Note: the PDK is modified. The flow below ran on ASAP7 with modified .lib files, in which the cells' delays, pin capacitances and power were randomly rescaled. The results are therefore not those of the original ASAP7. The other PDK files (.lef, .gds, wire RC) are unchanged.

## config.mk

```make
export PLATFORM = asap7
export DESIGN_NAME = canvas_glyph_packer
export DESIGN_NICKNAME = d
export VERILOG_FILES = /design/src/rtl/glyph_pkg.sv /design/src/rtl/glyph_row_accum.sv /design/src/rtl/canvas_glyph_packer.sv
export SDC_FILE = /design/constraint.sdc
export NUM_CORES = 1
export LEC_CHECK = 0
export ABC_AREA = 1
export BUFFER_PORTS_ARGS = -buffer_cell BUFx4_ASAP7_75t_R
export CAP_MARGIN = 0
export CORE_MARGIN = 1
export CORE_UTILIZATION = 61
export CORNER = TC
export DETAILED_ROUTE_END_ITERATION = 7
export GPL_TIMING_DRIVEN = 1
export PLACE_DENSITY = 0.91
export SYNTH_ARGS = -nofsm -noshare
export SYNTH_HDL_FRONTEND = slang
export SYNTH_SLANG_ARGS = --single-unit
export TC_NLDM_LIB_FILES = /design/modified/asap7sc7p5t_AO_RVT_TT_nldm_211120.lib /design/modified/asap7sc7p5t_INVBUF_RVT_TT_nldm_220122.lib /design/modified/asap7sc7p5t_OA_RVT_TT_nldm_211120.lib /design/modified/asap7sc7p5t_SIMPLE_RVT_TT_nldm_211120.lib /design/modified/asap7sc7p5t_SEQ_RVT_TT_nldm_220123.lib
```

## constraint.sdc

```tcl
# times in ps, capacitances in fF
create_clock -name clk -period 290 [get_ports clk]
set_clock_uncertainty 10 [all_clocks]
set_input_delay 29 -clock clk [delete_from_list [all_inputs] [get_ports clk]]
set_output_delay 29 -clock clk [all_outputs]
set_load 2 [all_outputs]
```

## src/rtl/glyph_pkg.sv

```systemverilog
// Shared constants and FSM state type for the canvas-to-glyph packer.
//   CANVAS_LOG2 : canvas side is 2**CANVAS_LOG2 pixels
//   GLYPH_LOG2  : glyph side is 2**GLYPH_LOG2 blocks (also the row byte width)
//   BLOCK_LOG2  : each glyph bit covers a (2**BLOCK_LOG2)^2 pixel block
package glyph_pkg;

   localparam int unsigned CANVAS_LOG2 = 5;
   localparam int unsigned GLYPH_LOG2  = 3;
   localparam int unsigned BLOCK_LOG2  = CANVAS_LOG2 - GLYPH_LOG2;
   localparam int unsigned GLYPH_N     = 2 ** GLYPH_LOG2;
   localparam int unsigned ROW_W       = GLYPH_N;
   localparam int unsigned PIX_W       = 2 * CANVAS_LOG2;

   typedef enum logic [1:0] {
      IDLE = 2'd0,
      SCAN = 2'd1,
      EMIT = 2'd2,
      DONE = 2'd3
   } state_e;

endpackage

```

## src/rtl/glyph_row_accum.sv

```systemverilog
// 8x8 glyph register file with bit-set, clear, indexed row read and all-zero flag.
//   clk, rst    : clock, synchronous active-high reset (clears all rows)
//   clear_i     : zero every row (takes priority over set_i)
//   set_i       : set bit (7-gx_i) of row gy_i
//   gx_i, gy_i  : glyph column / row of the bit to set
//   rd_idx_i    : row selected onto rd_row_c
//   rd_row_c    : combinational read of row rd_idx_i
//   all_zero_c  : combinational, high when every row is zero
module glyph_row_accum
   import glyph_pkg::*;
(
   input  logic                  clk,
   input  logic                  rst,
   input  logic                  clear_i,
   input  logic                  set_i,
   input  logic [GLYPH_LOG2-1:0] gx_i,
   input  logic [GLYPH_LOG2-1:0] gy_i,
   input  logic [GLYPH_LOG2-1:0] rd_idx_i,
   output logic [ROW_W-1:0]      rd_row_c,
   output logic                  all_zero_c
);

   logic [GLYPH_N-1:0][ROW_W-1:0] rows_q, rows_d;

   // Next row state; column gx maps to bit (GLYPH_N-1-gx), which is ~gx
   always_comb begin
      rows_d = rows_q;
      if (clear_i) begin
         rows_d = '0;
      end else if (set_i) begin
         rows_d[gy_i][~gx_i] = 1'b1;
      end
   end

   always_ff @(posedge clk) begin
      if (rst) begin
         rows_q <= '0;
      end else begin
         rows_q <= rows_d;
      end
   end

   assign rd_row_c   = rows_q[rd_idx_i];
   assign all_zero_c = (rows_q == '0);

endmodule

```

## src/rtl/canvas_glyph_packer.sv

```systemverilog
// Scans the 32x32 1-bit canvas, OR-reduces each 4x4 block into an 8x8 glyph and
// writes the glyph as 8 handshaked row bytes to the word_display write port.
//   clk, rst     : clock, synchronous active-high reset
//   start        : one-cycle pulse, accepted only in IDLE; latches base_addr
//   base_addr    : destination address of glyph row 0
//   canvas_addr  : {y, x} pixel address into the canvas read port
//   canvas_data  : combinational canvas read data for canvas_addr
//   canvas_stall : canvas port owned by the writer this cycle; scan holds
//   wr_addr/data : row write address (base + r, wrapping) and row byte (bit 7 = gx 0)
//   wr_valid     : row offered; wr_ready accepts it at the clock edge
//   busy         : high during SCAN and EMIT
//   done         : one-cycle pulse after the last row is accepted
//   blank        : glyph was all zero; valid with done, held until next start
module canvas_glyph_packer
   import glyph_pkg::*;
#(
   parameter int unsigned ADDR_W = 10
)(
   input  logic              clk,
   input  logic              rst,
   input  logic              start,
   input  logic [ADDR_W-1:0] base_addr,
   output logic [PIX_W-1:0]  canvas_addr,
   input  logic              canvas_data,
   input  logic              canvas_stall,
   output logic [ADDR_W-1:0] wr_addr,
   output logic [ROW_W-1:0]  wr_data,
   output logic              wr_valid,
   input  logic              wr_ready,
   output logic              busy,
   output logic              done,
   output logic              blank
);

   state_e                state_q, state_d;
   logic [PIX_W-1:0]      p_q, p_d;
   logic [GLYPH_LOG2-1:0] r_q, r_d;
   logic [ADDR_W-1:0]     base_q, base_d;
   logic [ADDR_W-1:0]     wr_addr_q, wr_addr_d;
   logic [ROW_W-1:0]      wr_data_q, wr_data_d;
   logic                  wr_valid_q, wr_valid_d;
   logic                  busy_q, busy_d;
   logic                  done_q, done_d;
   logic                  blank_q, blank_d;

   logic                  acc_clear, acc_set;
   logic [GLYPH_LOG2-1:0] rd_idx_c;
   logic [ROW_W-1:0]      rd_row_c;
   logic                  all_zero_c;

   // Block coordinates are the high bits of x = p[4:0] and y = p[9:5]
   glyph_row_accum u_accum (
      .clk        (clk),
      .rst        (rst),
      .clear_i    (acc_clear),
      .set_i      (acc_set),
      .gx_i       (p_q[CANVAS_LOG2-1 -: GLYPH_LOG2]),
      .gy_i       (p_q[PIX_W-1 -: GLYPH_LOG2]),
      .rd_idx_i   (rd_idx_c),
      .rd_row_c   (rd_row_c),
      .all_zero_c (all_zero_c)
   );

   // Next-state and output logic
   always_comb begin
      state_d    = state_q;
      p_d        = p_q;
      r_d        = r_q;
      base_d     = base_q;
      wr_addr_d  = wr_addr_q;
      wr_data_d  = wr_data_q;
      wr_valid_d = wr_valid_q;
      busy_d     = busy_q;
      done_d     = 1'b0;
      blank_d    = blank_q;
      acc_clear  = 1'b0;
      acc_set    = 1'b0;
      // Preload the row that follows the one being offered
      rd_idx_c   = r_q + GLYPH_LOG2'(1);

      case (state_q)
         IDLE: begin
            if (start) begin
               state_d   = SCAN;
               base_d    = base_addr;
               p_d       = '0;
               acc_clear = 1'b1;
               busy_d    = 1'b1;
               blank_d   = 1'b0;
            end
         end
         SCAN: begin
            if (!canvas_stall) begin
               acc_set = canvas_data;
               if (&p_q) begin
                  // Last pixel only touches the bottom row, so row 0 is final here
                  state_d    = EMIT;
                  r_d        = '0;
                  rd_idx_c   = '0;
                  wr_valid_d = 1'b1;
                  wr_addr_d  = base_q;
                  wr_data_d  = rd_row_c;
               end else begin
                  p_d = p_q + PIX_W'(1);
               end
            end
         end
         EMIT: begin
            if (wr_valid_q && wr_ready) begin
               if (&r_q) begin
                  state_d    = DONE;
                  wr_valid_d = 1'b0;
                  busy_d     = 1'b0;
                  done_d     = 1'b1;
                  blank_d    = all_zero_c;
               end else begin
                  r_d       = r_q + GLYPH_LOG2'(1);
                  wr_addr_d = wr_addr_q + ADDR_W'(1);
                  wr_data_d = rd_row_c;
               end
            end
         end
         DONE: begin
            state_d = IDLE;
         end
         default: begin
            state_d = IDLE;
         end
      endcase
   end

   // State and output registers
   always_ff @(posedge clk) begin
      if (rst) begin
         state_q    <= IDLE;
         p_q        <= '0;
         r_q        <= '0;
         base_q     <= '0;
         wr_addr_q  <= '0;
         wr_data_q  <= '0;
         wr_valid_q <= 1'b0;
         busy_q     <= 1'b0;
         done_q     <= 1'b0;
         blank_q    <= 1'b0;
      end else begin
         state_q    <= state_d;
         p_q        <= p_d;
         r_q        <= r_d;
         base_q     <= base_d;
         wr_addr_q  <= wr_addr_d;
         wr_data_q  <= wr_data_d;
         wr_valid_q <= wr_valid_d;
         busy_q     <= busy_d;
         done_q     <= done_d;
         blank_q    <= blank_d;
      end
   end

   assign canvas_addr = p_q;
   assign wr_addr     = wr_addr_q;
   assign wr_data     = wr_data_q;
   assign wr_valid    = wr_valid_q;
   assign busy        = busy_q;
   assign done        = done_q;
   assign blank       = blank_q;

endmodule

```

## asap7_excerpts/config.mk

```make
# From asap7/config.mk (excerpt)
# A value set with ?= is a default, which the design's own settings replace.
export DONT_USE_CELLS          = *x1p*_ASAP7* *xp*_ASAP7*
export DONT_USE_CELLS          += SDF* ICG*
export MIN_ROUTING_LAYER       ?= M2
export MIN_CLK_ROUTING_LAYER   ?= M4
export MAX_ROUTING_LAYER       ?= M7
```

## asap7_excerpts/tech.lef

```lef
# From asap7/lef/asap7_tech_1x_201209.lef (excerpt)
LAYER M1
  TYPE ROUTING ;
  DIRECTION VERTICAL ;
  PITCH 0.036 ;
  WIDTH 0.018 ;
END M1
LAYER M2
  TYPE ROUTING ;
  DIRECTION HORIZONTAL ;
  WIDTH 0.018 ;
  PITCH 0.045 0.036 ;
END M2
LAYER M3
  TYPE ROUTING ;
  DIRECTION VERTICAL ;
  PITCH 0.036 ;
  WIDTH 0.018 ;
END M3
LAYER M4
  TYPE ROUTING ;
  DIRECTION HORIZONTAL ;
  PITCH 0.048 ;
  WIDTH 0.024 ;
END M4
LAYER M5
  TYPE ROUTING ;
  DIRECTION VERTICAL ;
  PITCH 0.048 ;
  WIDTH 0.024 ;
END M5
LAYER M6
  TYPE ROUTING ;
  DIRECTION HORIZONTAL ;
  PITCH 0.064 ;
  WIDTH 0.032 ;
END M6
LAYER M7
  TYPE ROUTING ;
  DIRECTION VERTICAL ;
  PITCH 0.064 ;
  WIDTH 0.032 ;
  TYPE ROUTING ;
  DIRECTION VERTICAL ;
END M7
# From asap7/lef/asap7sc7p5t_28_R_1x_220121a.lef (excerpt)
SITE asap7sc7p5t
  CLASS CORE ;
  SIZE 0.054 BY 0.270 ;
END asap7sc7p5t
```

## asap7_excerpts/setRC.tcl

```tcl
# From asap7/setRC.tcl (excerpt)
# Resistance in kohm and capacitance in fF, per um of wire. Final timing uses extracted values instead.
set_layer_rc -layer M2 -resistance 4.62311E-02 -capacitance 1.84542E-01
set_layer_rc -layer M3 -resistance 3.63251E-02 -capacitance 1.53955E-01
set_layer_rc -layer M4 -resistance 2.03083E-02 -capacitance 1.89434E-01
set_layer_rc -layer M5 -resistance 1.93005E-02 -capacitance 1.71593E-01
set_layer_rc -layer M6 -resistance 1.18619E-02 -capacitance 1.76146E-01
set_layer_rc -layer M7 -resistance 1.25311E-02 -capacitance 1.47030E-01
set_wire_rc -signal -resistance 3.23151E-02 -capacitance 1.73323E-01
set_wire_rc -clock -resistance 5.13971E-02 -capacitance 1.44549E-01
```

## asap7_excerpts/modified/cells.lib

```liberty
/* Modified .lib (not the original ASAP7 values) */
/* Excerpt of the modified library that the flow read. It holds, for a selection of cell families,
   the type with the most instances after synthesis of run 1. Some cells of the worst setup path
   after synthesis of run 1 are included. Some of that path's arcs have their delay table, with only
   the index points near the path's slews and loads. The other tables are samples, cut to their
   first index points. All files have the units and conditions of the first. Everything else is left
   out. */
/* /design/modified/asap7sc7p5t_AO_RVT_TT_nldm_211120.lib (modified) */
library (asap7sc7p5t_AO_RVT_TT_nldm_211120) {
  delay_model : table_lookup;
  capacitive_load_unit (1,ff);
  leakage_power_unit : "1pW";
  time_unit : "1ps";
  voltage_unit : "1V";
  nom_voltage : 0.7;
  lu_table_template (delay_template_7x7_x1) {
    variable_1 : input_net_transition;
    variable_2 : total_output_net_capacitance;
  }
  power_lut_template (power_template_7x7_x1) {
    variable_1 : input_transition_time;
    variable_2 : total_output_net_capacitance;
  }
  cell (AOI21x1_ASAP7_75t_R) {
    area : 0.11664;
    leakage_power () {
      value : 132.037;
    }
    pin (Y) {
      direction : output;
      function : "(!A1 * !B) + (!A2 * !B)";
      timing () {
        related_pin : "A1";
        timing_sense : negative_unate;
        timing_type : combinational;
        cell_rise (delay_template_7x7_x1) {
          index_1 ("5, 10, 20");
          index_2 ("0.36, 0.72");
          values ( \
            "8.38847, 9.95722", \
            "9.66889, 11.2228", \
            "11.5793, 13.4499" \
          );
        }
      }
      internal_power () {
        related_pin : "B";
        when : "(!A1 * !A2)";
        rise_power (power_template_7x7_x1) {
          index_1 ("5, 10, 20");
          index_2 ("0.36, 0.72, 1.44");
          values ( \
            "0.441363, 0.448231, 0.456611", \
            "0.431367, 0.439909, 0.447636", \
            "0.430911, 0.430805, 0.433486" \
          );
        }
      }
    }
    pin (A1) {
      direction : input;
      capacitance : 1.20152;
    }
    pin (A2) {
      direction : input;
      capacitance : 1.04035;
    }
    pin (B) {
      direction : input;
      capacitance : 1.22512;
    }
  }
}
/* /design/modified/asap7sc7p5t_INVBUF_RVT_TT_nldm_220122.lib (modified) */
library (asap7sc7p5t_INVBUF_RVT_TT_nldm_211120) {
  lu_table_template (delay_template_7x7_x1) {
    variable_1 : input_net_transition;
    variable_2 : total_output_net_capacitance;
  }
  cell (BUFx12f_ASAP7_75t_R) {
    area : 0.26244;
    pin (Y) {
      direction : output;
      function : "A";
      timing () {
        related_pin : "A";
        timing_sense : positive_unate;
        timing_type : combinational;
        cell_rise (delay_template_7x7_x1) {
          index_1 ("10, 20, 40, 80");
          index_2 ("5.76, 11.52, 23.04");
          values ( \
            "12.2119, 14.0738, 17.3149", \
            "14.5397, 16.3927, 19.6361", \
            "18.0446, 19.9457, 23.2547", \
            "22.8621, 24.8424, 28.1764" \
          );
        }
      }
    }
    pin (A) {
      direction : input;
      capacitance : 3.30346;
    }
  }
  cell (BUFx2_ASAP7_75t_R) {
    area : 0.0729;
    leakage_power () {
      value : 135.062;
    }
    pin (Y) {
      direction : output;
      function : "A";
    }
    pin (A) {
      direction : input;
      capacitance : 0.753333;
    }
  }
  cell (INVx1_ASAP7_75t_R) {
    area : 0.04374;
    leakage_power () {
      value : 49.624;
    }
    pin (Y) {
      direction : output;
      function : "!A";
    }
    pin (A) {
      direction : input;
      capacitance : 0.818305;
    }
  }
  cell (INVx4_ASAP7_75t_R) {
    area : 0.08748;
    pin (Y) {
      direction : output;
      function : "!A";
      timing () {
        related_pin : "A";
        timing_sense : negative_unate;
        timing_type : combinational;
        cell_rise (delay_template_7x7_x1) {
          index_1 ("20, 40");
          index_2 ("2.88, 5.76, 11.52");
          values ( \
            "8.80186, 11.8102, 16.5604", \
            "11.8216, 15.9631, 22.1426" \
          );
        }
      }
    }
    pin (A) {
      direction : input;
      capacitance : 3.08411;
    }
  }
}
/* /design/modified/asap7sc7p5t_OA_RVT_TT_nldm_211120.lib (modified) */
library (asap7sc7p5t_OA_RVT_TT_nldm_211120) {
  lu_table_template (delay_template_7x7_x1) {
    variable_1 : input_net_transition;
    variable_2 : total_output_net_capacitance;
  }
  cell (OA21x2_ASAP7_75t_R) {
    area : 0.10206;
    leakage_power () {
      value : 174.266;
    }
    pin (Y) {
      direction : output;
      function : "(A1 * B) + (A2 * B)";
      timing () {
        related_pin : "A1";
        timing_sense : positive_unate;
        timing_type : combinational;
        cell_rise (delay_template_7x7_x1) {
          index_1 ("5, 10");
          index_2 ("1.44, 2.88, 5.76");
          values ( \
            "17.0383, 20.0173, 25.1878", \
            "18.2668, 21.2438, 26.4079" \
          );
        }
      }
    }
    pin (A1) {
      direction : input;
      capacitance : 0.73773;
    }
    pin (A2) {
      direction : input;
      capacitance : 0.777905;
    }
    pin (B) {
      direction : input;
      capacitance : 0.76163;
    }
  }
}
/* /design/modified/asap7sc7p5t_SIMPLE_RVT_TT_nldm_211120.lib (modified) */
library (asap7sc7p5t_SIMPLE_RVT_TT_nldm_211120) {
  lu_table_template (delay_template_7x7_x1) {
    variable_1 : input_net_transition;
    variable_2 : total_output_net_capacitance;
  }
  power_lut_template (power_template_7x7_x1) {
    variable_1 : input_transition_time;
    variable_2 : total_output_net_capacitance;
  }
  cell (AND2x2_ASAP7_75t_R) {
    area : 0.08748;
    pin (Y) {
      direction : output;
      function : "(A * B)";
      timing () {
        related_pin : "B";
        timing_sense : positive_unate;
        timing_type : combinational;
        cell_rise (delay_template_7x7_x1) {
          index_1 ("10, 20, 40");
          index_2 ("1.44, 2.88, 5.76");
          values ( \
            "13.4669, 15.7743, 19.7875", \
            "15.4177, 17.7081, 21.7331", \
            "18.6788, 21.0252, 25.0966" \
          );
        }
      }
    }
    pin (A) {
      direction : input;
      capacitance : 0.68149;
    }
    pin (B) {
      direction : input;
      capacitance : 0.742114;
    }
  }
  cell (AND3x1_ASAP7_75t_R) {
    area : 0.08748;
    leakage_power () {
      value : 83.6308;
    }
    pin (Y) {
      direction : output;
      function : "(A * B * C)";
    }
    pin (A) {
      direction : input;
      capacitance : 0.831555;
    }
    pin (B) {
      direction : input;
      capacitance : 0.779751;
    }
    pin (C) {
      direction : input;
      capacitance : 0.778729;
    }
  }
  cell (NAND2x1_ASAP7_75t_R) {
    area : 0.08748;
    leakage_power () {
      value : 69.339;
    }
    pin (Y) {
      direction : output;
      function : "(!A) + (!B)";
      timing () {
        related_pin : "B";
        timing_sense : negative_unate;
        timing_type : combinational;
        cell_rise (delay_template_7x7_x1) {
          index_1 ("5, 10, 20");
          index_2 ("0.72, 1.44");
          values ( \
            "5.80911, 7.92299", \
            "7.01178, 9.08633", \
            "9.1828, 11.5781" \
          );
        }
      }
      internal_power () {
        related_pin : "B";
        rise_power (power_template_7x7_x1) {
          index_1 ("5, 10, 20");
          index_2 ("0.72, 1.44");
          values ( \
            "0.316049, 0.328621", \
            "0.303615, 0.313465", \
            "0.291315, 0.29881" \
          );
        }
      }
    }
    pin (A) {
      direction : input;
      capacitance : 0.980281;
    }
    pin (B) {
      direction : input;
      capacitance : 0.980428;
    }
  }
  cell (NOR2x1_ASAP7_75t_R) {
    area : 0.08748;
    leakage_power () {
      value : 77.9597;
    }
    pin (Y) {
      direction : output;
      function : "(!A * !B)";
    }
    pin (A) {
      direction : input;
      capacitance : 0.921251;
    }
    pin (B) {
      direction : input;
      capacitance : 0.935806;
    }
  }
  cell (NOR2x2_ASAP7_75t_R) {
    area : 0.1458;
    pin (Y) {
      direction : output;
      function : "(!A * !B)";
      timing () {
        related_pin : "A";
        timing_sense : negative_unate;
        timing_type : combinational;
        cell_fall (delay_template_7x7_x1) {
          index_1 ("10, 20");
          index_2 ("1.44, 2.88");
          values ( \
            "9.71636, 12.0025", \
            "12.6354, 15.2762" \
          );
        }
      }
    }
    pin (A) {
      direction : input;
      capacitance : 1.77633;
    }
    pin (B) {
      direction : input;
      capacitance : 1.88676;
    }
  }
  cell (OR3x1_ASAP7_75t_R) {
    area : 0.08748;
    leakage_power () {
      value : 87.92;
    }
    pin (Y) {
      direction : output;
      function : "(A) + (B) + (C)";
      timing () {
        related_pin : "A";
        timing_sense : positive_unate;
        timing_type : combinational;
        cell_rise (delay_template_7x7_x1) {
          index_1 ("5, 10, 20");
          index_2 ("0.72, 1.44");
          values ( \
            "12.5064, 15.3831", \
            "14.0816, 16.9528", \
            "16.7841, 19.6623" \
          );
        }
      }
    }
    pin (A) {
      direction : input;
      capacitance : 0.644745;
    }
    pin (B) {
      direction : input;
      capacitance : 0.602838;
    }
    pin (C) {
      direction : input;
      capacitance : 0.603149;
    }
  }
  cell (XOR2x2_ASAP7_75t_R) {
    area : 0.16038;
    leakage_power () {
      value : 222.544;
    }
    pin (Y) {
      direction : output;
      function : "(A * !B) + (!A * B)";
      timing () {
        related_pin : "A";
        timing_sense : positive_unate;
        timing_type : combinational;
        when : "!B";
        cell_rise (delay_template_7x7_x1) {
          index_1 ("5, 10");
          index_2 ("1.44, 2.88, 5.76");
          values ( \
            "12.9905, 15.1936, 18.9694", \
            "13.6708, 15.8724, 19.6481" \
          );
        }
      }
    }
    pin (A) {
      direction : input;
      capacitance : 1.27076;
    }
    pin (B) {
      direction : input;
      capacitance : 1.3414;
    }
  }
}
/* /design/modified/asap7sc7p5t_SEQ_RVT_TT_nldm_220123.lib (modified) */
library (asap7sc7p5t_SEQ_RVT_TT_nldm_220123) {
  lu_table_template (delay_template_7x7) {
    variable_1 : input_net_transition;
    variable_2 : total_output_net_capacitance;
  }
  power_lut_template (passive_power_template_7x1) {
    variable_1 : input_transition_time;
  }
  cell (DFFHQNx1_ASAP7_75t_R) {
    area : 0.2916;
    leakage_power () {
      value : 181.492;
    }
    pin (QN) {
      direction : output;
      function : "IQN";
      timing () {
        related_pin : "CLK";
        timing_sense : non_unate;
        timing_type : rising_edge;
        cell_rise (delay_template_7x7) {
          index_1 ("5, 10");
          index_2 ("2.88, 5.76, 11.52");
          values ( \
            "35.22, 43.0715, 57.0159", \
            "36.2424, 44.0928, 58.0374" \
          );
        }
      }
    }
    pin (CLK) {
      direction : input;
      capacitance : 0.564936;
      internal_power () {
        when : "(!D * !QN)";
        fall_power (passive_power_template_7x1) {
          index_1 ("5, 10");
          values ( \
            "0.895186, 0.889832" \
          );
        }
      }
    }
    pin (D) {
      direction : input;
      capacitance : 0.664998;
    }
    ff (IQN,IQNN) {
      clocked_on : "CLK";
      next_state : "!D";
    }
  }
}
```

(results with the modified .lib)
Yosys cells after proc, flatten, opt, wreduce, memory -nomap -nowiden. Index checks and enable logic that the tools add are counted.

Flip-flop bits (word level): 111. Input bits: 16. Output and inout port bits: 32.

$add $sub $neg: 3. $lt $le $gt $ge: 5. Equality and inequality tests: 10. Mux-type cells: 50. Bitwise logic cells: 4. Reduce and logical (&&, ||, !) cells: 18.

Operators by type and width (count): 10-bit two-way mux (7); 64-bit zero test (1); 64-bit OR (1); 8-bit two-way mux (6); 10-bit one-hot mux with 2 select lines (2); 8-bit binary-select mux with 3-bit select (1); 8-bit demux with 3-bit select (1); 3-bit two-way mux (7); 10-bit by 1-bit adder with 10-bit output (second input constant) (2); 8-bit one-hot mux with 2 select lines (1); 5-bit AND reduction (3); 1-bit two-way mux (14); 2-bit inequality test (second input constant) (7); 3-bit by 4-bit < comparator with 1-bit output (second input constant) (3); 2-bit two-way mux (5); 10-bit AND reduction (1); 2-bit one-hot mux with 4 select lines (1); 4-bit AND reduction (2); 3-bit by 1-bit >= comparator with 1-bit output (second input constant) (2); 1-bit one-hot mux with 2 select lines (3); 3-bit one-hot mux with 2 select lines (1); 2-bit nonzero test (3); 2-bit equality test (second input constant) (2); 3-bit by 1-bit adder with 3-bit output (second input constant) (1); other kinds (10) (13).

Depth between registers and ports, before layout. Gate-level depths: netlist of run 1.

Depth after elaboration: 9. Depth in mapped cells: 12. Depth with buffers taken out: 11.

Cells and area by module. Synthesis of run 1 repeated with hierarchy kept, for this count alone.

Cells, all modules: 786. Area total of the unflattened synthesis: 97.336 um2.

By module, submodules not included: glyph_row_accum (instances 1, cells an instance 458, area an instance 56.949 um2); canvas_glyph_packer (instances 1, cells an instance 328, area an instance 40.387 um2).

Worst setup path after synthesis of run 1. OpenSTA, ideal clock, no wires.

Path kind: register to register. Start point: register p_q[3], in the netlist canvas_addr[3]. End point: register wr_data_q[6], in the netlist wr_data[6]. Arrival: 210.4 ps. Data required time: 272.9 ps. Setup slack: 62.5 ps. Cell stages (with the launch flop): 13. Clock period less this slack: 227.5 ps. Path through: DFFHQNx1 > NOR2x2 > NAND2x2 > NOR2x2 > NAND3x2 > NAND2x2 > INVx4 > BUFx12f > NAND3x1 > NAND2x1 > NAND2x1 > NAND3x1 > AND2x2.

Longest elaborated chain between the ends: 9. Elaborated cells between the ends (all ways): 13. Those cells by class: eq/ne: 1; mux: 10; reduce/logical: 2.

RTL lines: start, declared (line canvas_glyph_packer.sv:36) `logic [PIX_W-1:0] p_q, p_d;`; start signal, assigned (line canvas_glyph_packer.sv:147) `p_q <= p_d;`; 10-bit AND reduction * (line canvas_glyph_packer.sv:95) `if (&p_q) begin`; 3-bit two-way mux (line canvas_glyph_packer.sv:95); 3-bit two-way mux (line canvas_glyph_packer.sv:93) `if (!canvas_stall) begin`; 3-bit two-way mux (line canvas_glyph_packer.sv:81) `case (state_q)`; 8-bit binary-select mux with 3-bit select (line glyph_row_accum.sv:43) `assign rd_row_c = rows_q[rd_idx_i];`; 8-bit two-way mux (not written as such) (line glyph_row_accum.sv:43); 8-bit two-way mux (on tied branches) (line canvas_glyph_packer.sv:110, canvas_glyph_packer.sv:95); 8-bit two-way mux (on tied branches) (line canvas_glyph_packer.sv:109, canvas_glyph_packer.sv:93); 8-bit one-hot mux with 2 select lines (line canvas_glyph_packer.sv:81); end signal, assigned (line canvas_glyph_packer.sv:151) `wr_data_q <= wr_data_d;`; end, declared (line canvas_glyph_packer.sv:40) `logic [ROW_W-1:0] wr_data_q, wr_data_d;`.

Mark *: on every way between the ends. The rest lies on a longest branch, timed or not. The select of a mux whose other input is x is not followed. A chain may end at the register's enable or synchronous reset.

Final worst setup path of run 1.
Start point: register p_q[3], in the netlist canvas_addr[3]. End point: register wr_data_q[0], in the netlist wr_data[0].

The elaborated chain is that of the path after synthesis.

The excerpt's cells in the synthesized netlist of run 1.
Cells by type: DFFHQNx1 (count 111, area of all instances 32.368 um2); NAND2x1 (count 111, area of all instances 9.710 um2); AOI21x1 (count 68, area of all instances 7.932 um2); INVx1 (count 59, area of all instances 2.581 um2); OR3x1 (count 56, area of all instances 4.899 um2); AND3x1 (count 40, area of all instances 3.499 um2); OA21x2 (count 30, area of all instances 3.062 um2); BUFx2 (count 28, area of all instances 2.041 um2); AND2x2 (count 23, area of all instances 2.012 um2); NOR2x1 (count 9, area of all instances 0.787 um2); NOR2x2 (count 3, area of all instances 0.437 um2); XOR2x2 (count 2, area of all instances 0.321 um2); BUFx12f (count 1, area of all instances 0.262 um2); INVx4 (count 1, area of all instances 0.087 um2); types not in the excerpt (17) (count 156, area of all instances 20.747 um2); all cells (count 698, area of all instances 90.746 um2).

Cell delays on the worst setup path before layout of run 1. OpenSTA, ideal clock, no wires.

Path kind: register to register. Launch clock arrival: 0.0 ps.

Arc by arc: DFFHQNx1 (pins CLK->QN, edge in and out rise->rise, slew at the input 0.0 ps, load 5.99 fF, cell delay 42.6 ps, output arrival 42.6 ps); NOR2x2 (pins B->Y, edge in and out rise->fall, slew at the input 37.0 ps, load 5.06 fF, cell delay 22.2 ps, output arrival 64.8 ps); NAND2x2 (pins A->Y, edge in and out fall->rise, slew at the input 24.2 ps, load 2.67 fF, cell delay 13.5 ps, output arrival 78.3 ps); NOR2x2 (pins A->Y, edge in and out rise->fall, slew at the input 14.9 ps, load 2.62 fF, cell delay 13.2 ps, output arrival 91.4 ps); NAND3x2 (pins A->Y, edge in and out fall->rise, slew at the input 14.4 ps, load 7.58 fF, cell delay 18.1 ps, output arrival 109.6 ps); NAND2x2 (pins B->Y, edge in and out rise->fall, slew at the input 33.6 ps, load 11.14 fF, cell delay 20.8 ps, output arrival 130.4 ps); INVx4 (pins A->Y, edge in and out fall->rise, slew at the input 28.6 ps, load 10.79 fF, cell delay 18.3 ps, output arrival 148.6 ps); BUFx12f (pins A->Y, edge in and out rise->rise, slew at the input 23.3 ps, load 12.43 fF, cell delay 17.2 ps, output arrival 165.9 ps); NAND3x1 (pins B->Y, edge in and out rise->fall, slew at the input 10.8 ps, load 0.98 fF, cell delay 7.4 ps, output arrival 173.3 ps); NAND2x1 (pins B->Y, edge in and out fall->rise, slew at the input 9.0 ps, load 0.98 fF, cell delay 7.5 ps, output arrival 180.8 ps); NAND2x1 (pins B->Y, edge in and out rise->fall, slew at the input 10.8 ps, load 1.20 fF, cell delay 6.7 ps, output arrival 187.5 ps); NAND3x1 (pins B->Y, edge in and out fall->rise, slew at the input 9.1 ps, load 0.74 fF, cell delay 9.5 ps, output arrival 197.0 ps); AND2x2 (pins B->Y, edge in and out rise->rise, slew at the input 15.9 ps, load 0.66 fF, cell delay 13.4 ps, output arrival 210.4 ps).

Arrival: 210.4 ps. Data required time: 272.9 ps. Setup slack: 62.5 ps.

(results with the modified .lib)
==> results of run 1 <==
-- area by class of cell --
class | instances | share of cell area (%)
inverters | 66 | 3.04
well taps | 88 | 2.57
repair buffers | 72 | 7.09
flip-flops and latches | 111 | 32.4
clock buffers | 11 | 1.24
clock inverters | 5 | 0.950
multi-input cells | 487 | 52.7
-- stage by stage --
stage | instance area [um2] | setup slack (ps)
3_5_place_dp | 96.6 | 37.1
5_1_grt | 99.8 | 19.2
6_report | 99.8 | 26.5
4_1_cts | 99.8 | 30.3
3_3_place_gp | 96.6 | 41.8
2_1_floorplan | 90.7 | 62.5
-- tightest hold or removal path: stages --
cell and delay (ps):
BUFx2 11, BUFx4 17, OA21x2 18
-- path summary, 6_finish.rpt --
kind,from,to,slack [ps],cells past startpoint
min reg2reg,u_accum.rows_q[2],u_accum.rows_q[2],29,1
max,canvas_addr[3],wr_data[0],27,11
max reg2reg,canvas_addr[3],wr_data[0],27,11
min,base_addr[8],base_q[8],2,3
-- cells in the final DEF, fill, tap and decap left out, types with 2 or more instances in the layout --
master / synthesis / routed
XOR2x2: 2 / 2
BUFx2: 28 / 14
NAND3x1: 75 / 75
OR3x1: 56 / 56
INVx4: 1 / 2
AND2x2: 23 / 23
BUFx4: 0 / 56
DFFHQNx1: 111 / 111
AND5x1: 6 / 6
OAI21x1: 6 / 6
OA21x2: 30 / 30
NAND2x2: 2 / 2
BUFx6f: 1 / 4
NOR2x1: 9 / 9
INVx2: 6 / 7
AOI21x1: 68 / 68
BUFx3: 4 / 7
AND4x1: 14 / 14
AO21x1: 22 / 22
AOI211x1: 3 / 3
INVx1: 59 / 58
NOR2x2: 3 / 3
OAI22x1: 3 / 3
AND3x1: 40 / 40
NAND2x1: 111 / 111
OA211x2: 9 / 9
-- flip-flops by register name, indices dropped and copies added (netlist names) --
| name | flops |
|---|---|
| u_accum.rows_q | 64 |
| wr_valid | 1 |
| base_q | 10 |
| state_q | 2 |
| canvas_addr | 10 |
| done | 1 |
| blank | 1 |
| r_q | 3 |
| wr_addr | 10 |
| wr_data | 8 |
| busy | 1 |
-- layer usage --
metal,global-route usage (%),vias up,wire [um]
M7,0,-,0
M5,2.66,0,46
M4,2.51,48,173
M6,0,0,0
M2,25.7,3387,665
M1,-,2472,-
M3,22.4,393,882
-- cells by family (layout without fill, tap and decap cells) --
family	after synthesis	count (layout)	synth area share [%]
xor+xnor	2	2	0.353
buf+inv	100	154	6.41
flops	111	111	35.7
simple gates	343	343	40.2
compound gates	142	142	17.4
-- power breakdown --
| group | internal, mW | total [mW] | switching, mW |
|---|---|---|---|
| logic | 0.516 | 1.07 | 0.549 |
| registers | 0.848 | 0.886 | 0.0383 |
| clock network | 0.103 | 0.294 | 0.192 |
| total | 1.47 | 2.25 | 0.779 |
==> reports/results.ini, run 1 <==
[synth]
ys_seq_area_share_pct = 35.7
synth_ff_type = DFFHQNx1
synth-seq-cells = 111
synth_cell_type_count = 31
async_flop_share_pct = 0
synthesis.area_um2 = 90.7
synth_top_area_share_pct = 35.7
netlist_top_cells_count = 111 x DFFHQNx1, 111 x NAND2x1, 75 x NAND3x1
syn_avg_cell_area_um2 = 0.130
syn_nets = 714
ys_warn_count = 1
netlist_instances = 698
synthTopCellsByArea = DFFHQNx1 36%, NAND3x1 13%, NAND2x1 11%
synth_area_leader_cell = DFFHQNx1

[finish]
multiInputGateArea_um2 = 52.6
antenna_cells = 0
area_delta_synth_final_pct = 9.96
regArea_um2 = 32.4
nFillCells = 671
drive_above_1_share_pct = 22.5
fin_nets = 763
layoutNonFillerInstCount = 840
fin_util_pct = 69.1

[sta]
setup_violations = 0
post-route-period-util_pct = 90.8
fmax_ghz = 3.80
tightest_slew_ps = 118
holdWs_ps = 2.45
final-max-slew-violation-count = 0
fin_setup_tns_ps = 0
finalCriticalPeriod_ps = 263
hold_violations = 0
rsz0062_at_grt = no
relSlewSlack_pct = 63.1

[routing]
drc = 0
wl_per_cell_um = 2.10
drtIter0Drc = 226
via_per_inst = 7.50
wl_mm = 1.77
drtAntennaViolNets = 0
drtPass1Iterations = 4
vias = 6300

[critical_path]
critPathKind = flop to flop
cp_top_family = simple AND/OR/NAND/NOR gates
cp-end-kind = flop
crit_arrival_ps = 303
crit_path_max_fanout = 17
crit_buf_inv = 1
crit_chain = NOR2x2 -> NAND2x2 -> NOR2x2 -> NAND3x2 -> NAND2x2 -> INVx4 -> NAND3x1 -> NAND2x1 -> NAND2x1 -> NAND3x1 -> AND2x2
start_kind = flop
cpMaxStageDelayCell = DFFHQNx1
cpPeakStageDelay_ps = 48
crit_required_ps = 329

[pwr]
total_power_mw = 2.25
power_leakage_nw = 77.9
power_density_mw_per_mm2 = 22500
ir_drop_uv = 6950

[grt]
grt_max_degree = 56
grt_pass1_wl_mm = 2.82
grt_pass1_vias = 5838
grt_use_total_pct = 11.0
grt_overflow = 0

[placement]
portBuffers = 47
dpl.cell_count = 810
place_hpwl_mm = 1.36
gp_congestion = 0.614

[clock_tree]
cts_inserted_buffers = 9
insertion_delay_ps = 53
clock_path_buffers = 2
clkSinkCount = 111
postCtsHoldBufs = 14
cts.reportedPaths.clkPinSlew_ps = 28
cts_setup_buffers = 0
cts_tree = done
cts.repair.resized = 0
cts_root_buf = BUFx4
cts_max_level = 3

[run_status]
run_status = complete, no violations

[floorplan]
die_area_um2 = 202
die_h_um = 14.2
coreArea_um2 = 144
die_w_um = 14.2
start_util_pct = 62.9
num_rows = 44
io_pins = 48

[min_path]
min_path_type = input pin to flop

[flow_run]
maxCapViolCount = 0

(Power assumes the default switching activity.)
==> run 2: changes to the inputs <==
--- a/config.mk
+++ b/config.mk
@@ -8,11 +8,12 @@
 export ABC_AREA = 1
 export BUFFER_PORTS_ARGS = -buffer_cell BUFx4_ASAP7_75t_R
 export CAP_MARGIN = 0
+export CORE_ASPECT_RATIO = 0.75
 export CORE_MARGIN = 1
 export CORE_UTILIZATION = 61
 export CORNER = TC
 export DETAILED_ROUTE_END_ITERATION = 7
-export GPL_TIMING_DRIVEN = 1
+export GPL_TIMING_DRIVEN = 0
 export PLACE_DENSITY = 0.91
 export SYNTH_ARGS = -nofsm -noshare
 export SYNTH_HDL_FRONTEND = slang
(results with the modified .lib)
==> run 2 against run 1 <==
Net effect: flip-flop and latch count is the same; setup slack lost 2.7 ps; global-route usage increased by 0.71 points; highest routed layer unchanged; critical path type unchanged; hold slack got worse by 0.33 ps.
==> reports/results.ini, run 2 (synthesis results as in run 1) <==
[run_status]
run_status = complete, no violations

[min_path]
hp-start = base_addr[0]
hold_depth = 3
min_path_type = input pin to flop
hold_path_end = base_q[0]

[finish]
regMostFlops = u_accum.rows_q
finalInstanceArea_um2 = 101
fin_nets = 784
nFillCells = 655
layoutNonFillerInstCount = 849
regArea_um2 = 32.4
multiInputGateArea_um2 = 52.6
largest_reg_flops = 64
most-common-layout-cells = 111 x NAND2x1, 111 x DFFHQNx1, 75 x NAND3x1
area_delta_synth_final_pct = 11.1
antenna_cells = 0
drive_above_1_share_pct = 24.5

[grt]
grt_pass1_wl_mm = 3.09
grt_overflow = 0
grt_max_degree = 20
grt_pass1_vias = 5985
grt_use_total_pct = 11.7

[critical_path]
r2r_start = canvas_addr[3]
reg2regPathDepth = 12
rrSetupSlack_ps = 24
crit_chain = NOR2x2 -> NAND2x2 -> NOR2x2 -> NAND3x2 -> NAND2x2 -> INVx4 -> BUFx12f -> NAND3x1 -> NAND2x1 -> NAND2x1 -> NAND3x1 -> AND2x2
crit_path_max_fanout = 10
crit_required_ps = 324
cp-end-kind = flop
crit_buf_inv = 2
cpMaxStageDelayCell = DFFHQNx1
critPathKind = flop to flop
cp_top_family = simple AND/OR/NAND/NOR gates
regToRegEndpoint = wr_data[0]
cpPeakStageDelay_ps = 49
crit_arrival_ps = 300
start_kind = flop

[placement]
dpl.cell_count = 820
gp_congestion = 0.620
placed_cell_area_um2 = 97.7
place_hpwl_mm = 1.53
dp_slack_ps = 36.9
portBuffers = 46

[routing]
drtPass1Iterations = 4
drtAntennaViolNets = 0
via_per_inst = 7.92
drc = 0
wl_per_cell_um = 2.30
vias = 6721
drtIter0Drc = 184
wl_mm = 1.95

[pwr]
power_leakage_nw = 79.9
ir_drop_uv = 8670
power_density_mw_per_mm2 = 23100

[clock_tree]
cts_max_level = 3
cts_setup_buffers = 0
cts_root_buf = BUFx4
clock_path_buffers = 2
clkSinkCount = 111
cts_inserted_buffers = 9
insertion_delay_ps = 54
cts_tree = done
cts.reportedPaths.clkPinSlew_ps = 29

[floorplan]
die_w_um = 16.1
die_area_um2 = 202
start_util_pct = 63.0
coreArea_um2 = 144
num_rows = 38
die_h_um = 12.6
io_pins = 48

[sta]
final-max-slew-violation-count = 0
setup_violations = 0
relSlewSlack_pct = 79.3
fin_setup_tns_ps = 0
post-route-period-util_pct = 91.8
layout_setup_ws_ps = 23.8
finalCriticalPeriod_ps = 266
holdWs_ps = 2.12
fmax_ghz = 3.76
hold_violations = 0
rsz0062_at_grt = no
tightest_slew_ps = 66.1

[flow_run]
maxCapViolCount = 0

run 2: worst max-delay path by stage:
stage	from	to	depth (start not counted)
after detailed placement	canvas_addr[3]	wr_data[0]	12
after global placement	canvas_addr[3]	wr_data[1]	12
after CTS	canvas_addr[3]	wr_data[0]	12
after global routing	canvas_addr[3]	wr_data[0]	12
after floorplan	canvas_addr[3]	wr_data[6]	12
final	canvas_addr[3]	wr_data[0]	12
run 2: layout make-up:
cell class	count	area share [%]
inverter	66	2.99
buffer	34	2.78
clock buffer	11	1.49
clock inverter	5	0.680
sequential	111	32.1
timing repair buffer	59	5.60
tap	76	2.20
multi-input combinational	487	52.1
run 2: per-layer routing:
metal	vias to the layer above	global-route usage, %	share of wire (%)	routed length (um)
M7	-	0	0	0
M6	0	0	0	0
M5	0	1.54	1.6	31
M4	50	3.28	13	259
M3	580	22.2	47	912
M2	3577	30.0	38	747
M1	2514	-	-	-
run 2: worst reg2reg max path: cells and delay by family (launching register included):
kind / cells / stage delay [ps]
flops: 1 / 49
buf+inv: 2 / 42
simple gates: 10 / 154
run 2: what timing repair did:
action | 4_1_cts | 5_1_grt
hold buffers | 12 | 1
resized for setup | 0 | 0
endpoints found under the hold margin | 15 | 1
run 2: power breakdown:
group | switching, mW | internal (mW) | total, mW
logic | 0.578 | 0.547 | 1.13
clock network | 0.188 | 0.128 | 0.316
registers | 0.0357 | 0.848 | 0.883
total | 0.801 | 1.52 | 2.32
run 2: through the flow:
| step | util (%) | total power, mW |
|---|---|---|
| after floorplan | - | 1.88 |
| after global placement | 67.8 | 2.01 |
| after detailed placement | 67.8 | 2.03 |
| after CTS | 69.9 | 2.32 |
| after global routing | 70.0 | 2.38 |
| final | 70.0 | 2.32 |
==> run 3: changes to the inputs <==
--- a/config.mk
+++ b/config.mk
@@ -10,11 +10,11 @@
 export CAP_MARGIN = 0
 export CORE_ASPECT_RATIO = 0.75
 export CORE_MARGIN = 1
-export CORE_UTILIZATION = 61
+export CORE_UTILIZATION = 60
 export CORNER = TC
 export DETAILED_ROUTE_END_ITERATION = 7
 export GPL_TIMING_DRIVEN = 0
-export PLACE_DENSITY = 0.91
+export PLACE_DENSITY = 0.9
 export SYNTH_ARGS = -nofsm -noshare
 export SYNTH_HDL_FRONTEND = slang
 export SYNTH_SLANG_ARGS = --single-unit
(results with the modified .lib)
==> run 3 against run 2 <==
Net effect: fmax up 1.3%; largest cell class unchanged; global-route usage down 0.11 points; wire length grew 0.97%; highest routed layer unchanged.
==> reports/results.ini, run 3 (synthesis results as in run 1) <==
[routing]
drc = 0
wl_per_cell_um = 2.31
wl_mm = 1.97
drtIter0Drc = 187
via_per_inst = 7.81
drtPass1Iterations = 4
vias = 6660
drtAntennaViolNets = 0

[placement]
place_hpwl_mm = 1.55
dpl.cell_count = 822
portBuffers = 46
gp_congestion = 0.587

[finish]
layoutNonFillerInstCount = 853
drive_above_1_share_pct = 24.6
regMostFlops = u_accum.rows_q
fin_nets = 786
largest_reg_flops = 64
antenna_cells = 0
most-common-layout-cells = 111 x NAND2x1, 111 x DFFHQNx1, 75 x NAND3x1
area_delta_synth_final_pct = 11.9

[sta]
post-route-period-util_pct = 90.6
final-max-slew-violation-count = 0
relSlewSlack_pct = 77.3
finalCriticalPeriod_ps = 263
rsz0062_at_grt = no
fin_setup_tns_ps = 0
tightest_slew_ps = 72.7
fmax_ghz = 3.81
hold_violations = 0
setup_violations = 0

[grt]
grt_overflow = 0
grt_max_degree = 22
grt_use_total_pct = 11.6
grt_pass1_vias = 6066
grt_pass1_wl_mm = 3.07

[clock_tree]
cts_inserted_buffers = 9
cts_tree = done
cts_root_buf = BUFx4
clkSinkCount = 111
insertion_delay_ps = 54
cts.repair.resized = 0
cts.reportedPaths.clkPinSlew_ps = 31
clock_path_buffers = 2
cts_max_level = 3

[critical_path]
crit_path_max_fanout = 10
crit_chain = NOR2x2 -> NAND2x2 -> NOR2x2 -> NAND3x2 -> NAND2x2 -> INVx4 -> BUFx12f -> NAND3x1 -> NAND2x1 -> NAND2x1 -> NAND3x1 -> AND2x2
crit_arrival_ps = 297
start_kind = flop
cpPeakStageDelay_ps = 50
cp-end-kind = flop
rrSetupSlack_ps = 27
reg2regPathDepth = 12
cpMaxStageDelayCell = DFFHQNx1
critPathKind = flop to flop
crit_required_ps = 325

[floorplan]
coreArea_um2 = 149
die_h_um = 12.7
die_area_um2 = 205
io_pins = 48
num_rows = 39
die_w_um = 16.2
start_util_pct = 60.9

[pwr]
power_density_mw_per_mm2 = 23100
ir_drop_uv = 9930
total_power_mw = 2.35
power_leakage_nw = 80.4

[flow_run]
maxCapViolCount = 0

[min_path]
hold_depth = 3
min_path_type = input pin to flop

[run_status]
run_status = complete, no violations

## run 3: cell types whose count changed in the layout (fill, tap and decap cells not counted), sizes merged
cell,change
BUF,+2
CKINVDC,+2
INV,-2
## run 3: layout make-up
cell class              count  area [um2]
inverters                  66        3.02
clock buffers              11        1.53
clock inverters             5        1.24
repair buffers             61        5.79
well taps                  78        2.27
plain buffers              34        2.80
fillers                   667        47.4
multi-input cells         487        52.6
flip-flops and latches    111        32.4
## run 3: stage by stage
stage                     setup WS (ps)  util [%]  hold WS [ps]  area [um2]
final                              27.3      68.2          2.72         102
after global placement             39.5      65.6          30.0        97.7
after floorplan                    62.5         -          25.5        90.7
after global routing               17.2      68.2         0.168         102
after CTS                          29.8      68.1          1.04         101
after detailed placement           37.2      65.6          30.2        97.7
## run 3: final timing paths
| kind | start | to |
|---|---|---|
| worst max-delay path | canvas_addr[3] | wr_data[6] |
| worst min-delay path | base_addr[3] | base_q[3] |
| worst max register to register | canvas_addr[3] | wr_data[6] |
| worst min register to register | u_accum.rows_q[52] | u_accum.rows_q[52] |
## run 3: power breakdown
part | internal (mW) | switching, mW
Clock | 0.136 | 0.205
Combinational | 0.548 | 0.574
Sequential | 0.847 | 0.0361
Total | 1.53 | 0.815
## run 3: worst max-delay path: cells and delay by family, from the launching register on
family | cells | cell delay [ps]
simple gates | 10 | 145
flops | 1 | 50
buf+inv | 2 | 38
## run 3: per-layer routing
| layer | wire length [um] | GRT usage, % | vias to the layer above | share of wire (%) |
|---|---|---|---|---|
| M2 | 734 | 28.8 | 3544 | 37 |
| M1 | - | - | 2518 | - |
| M5 | 31 | 1.79 | 0 | 1.6 |
| M3 | 929 | 22.5 | 554 | 47 |
| M7 | 0 | 0 | - | 0 |
| M6 | 0 | 0 | 0 | 0 |
| M4 | 275 | 3.40 | 44 | 14 |
## run 3: repair_timing
| action | 4_1_cts | 5_1_grt |
|---|---|---|
| hold buffers | 13 | 2 |
| endpoints found under the hold margin | 15 | 2 |
| setup buffers | 0 | 0 |
| setup endpoints to repair | 0 | 0 |
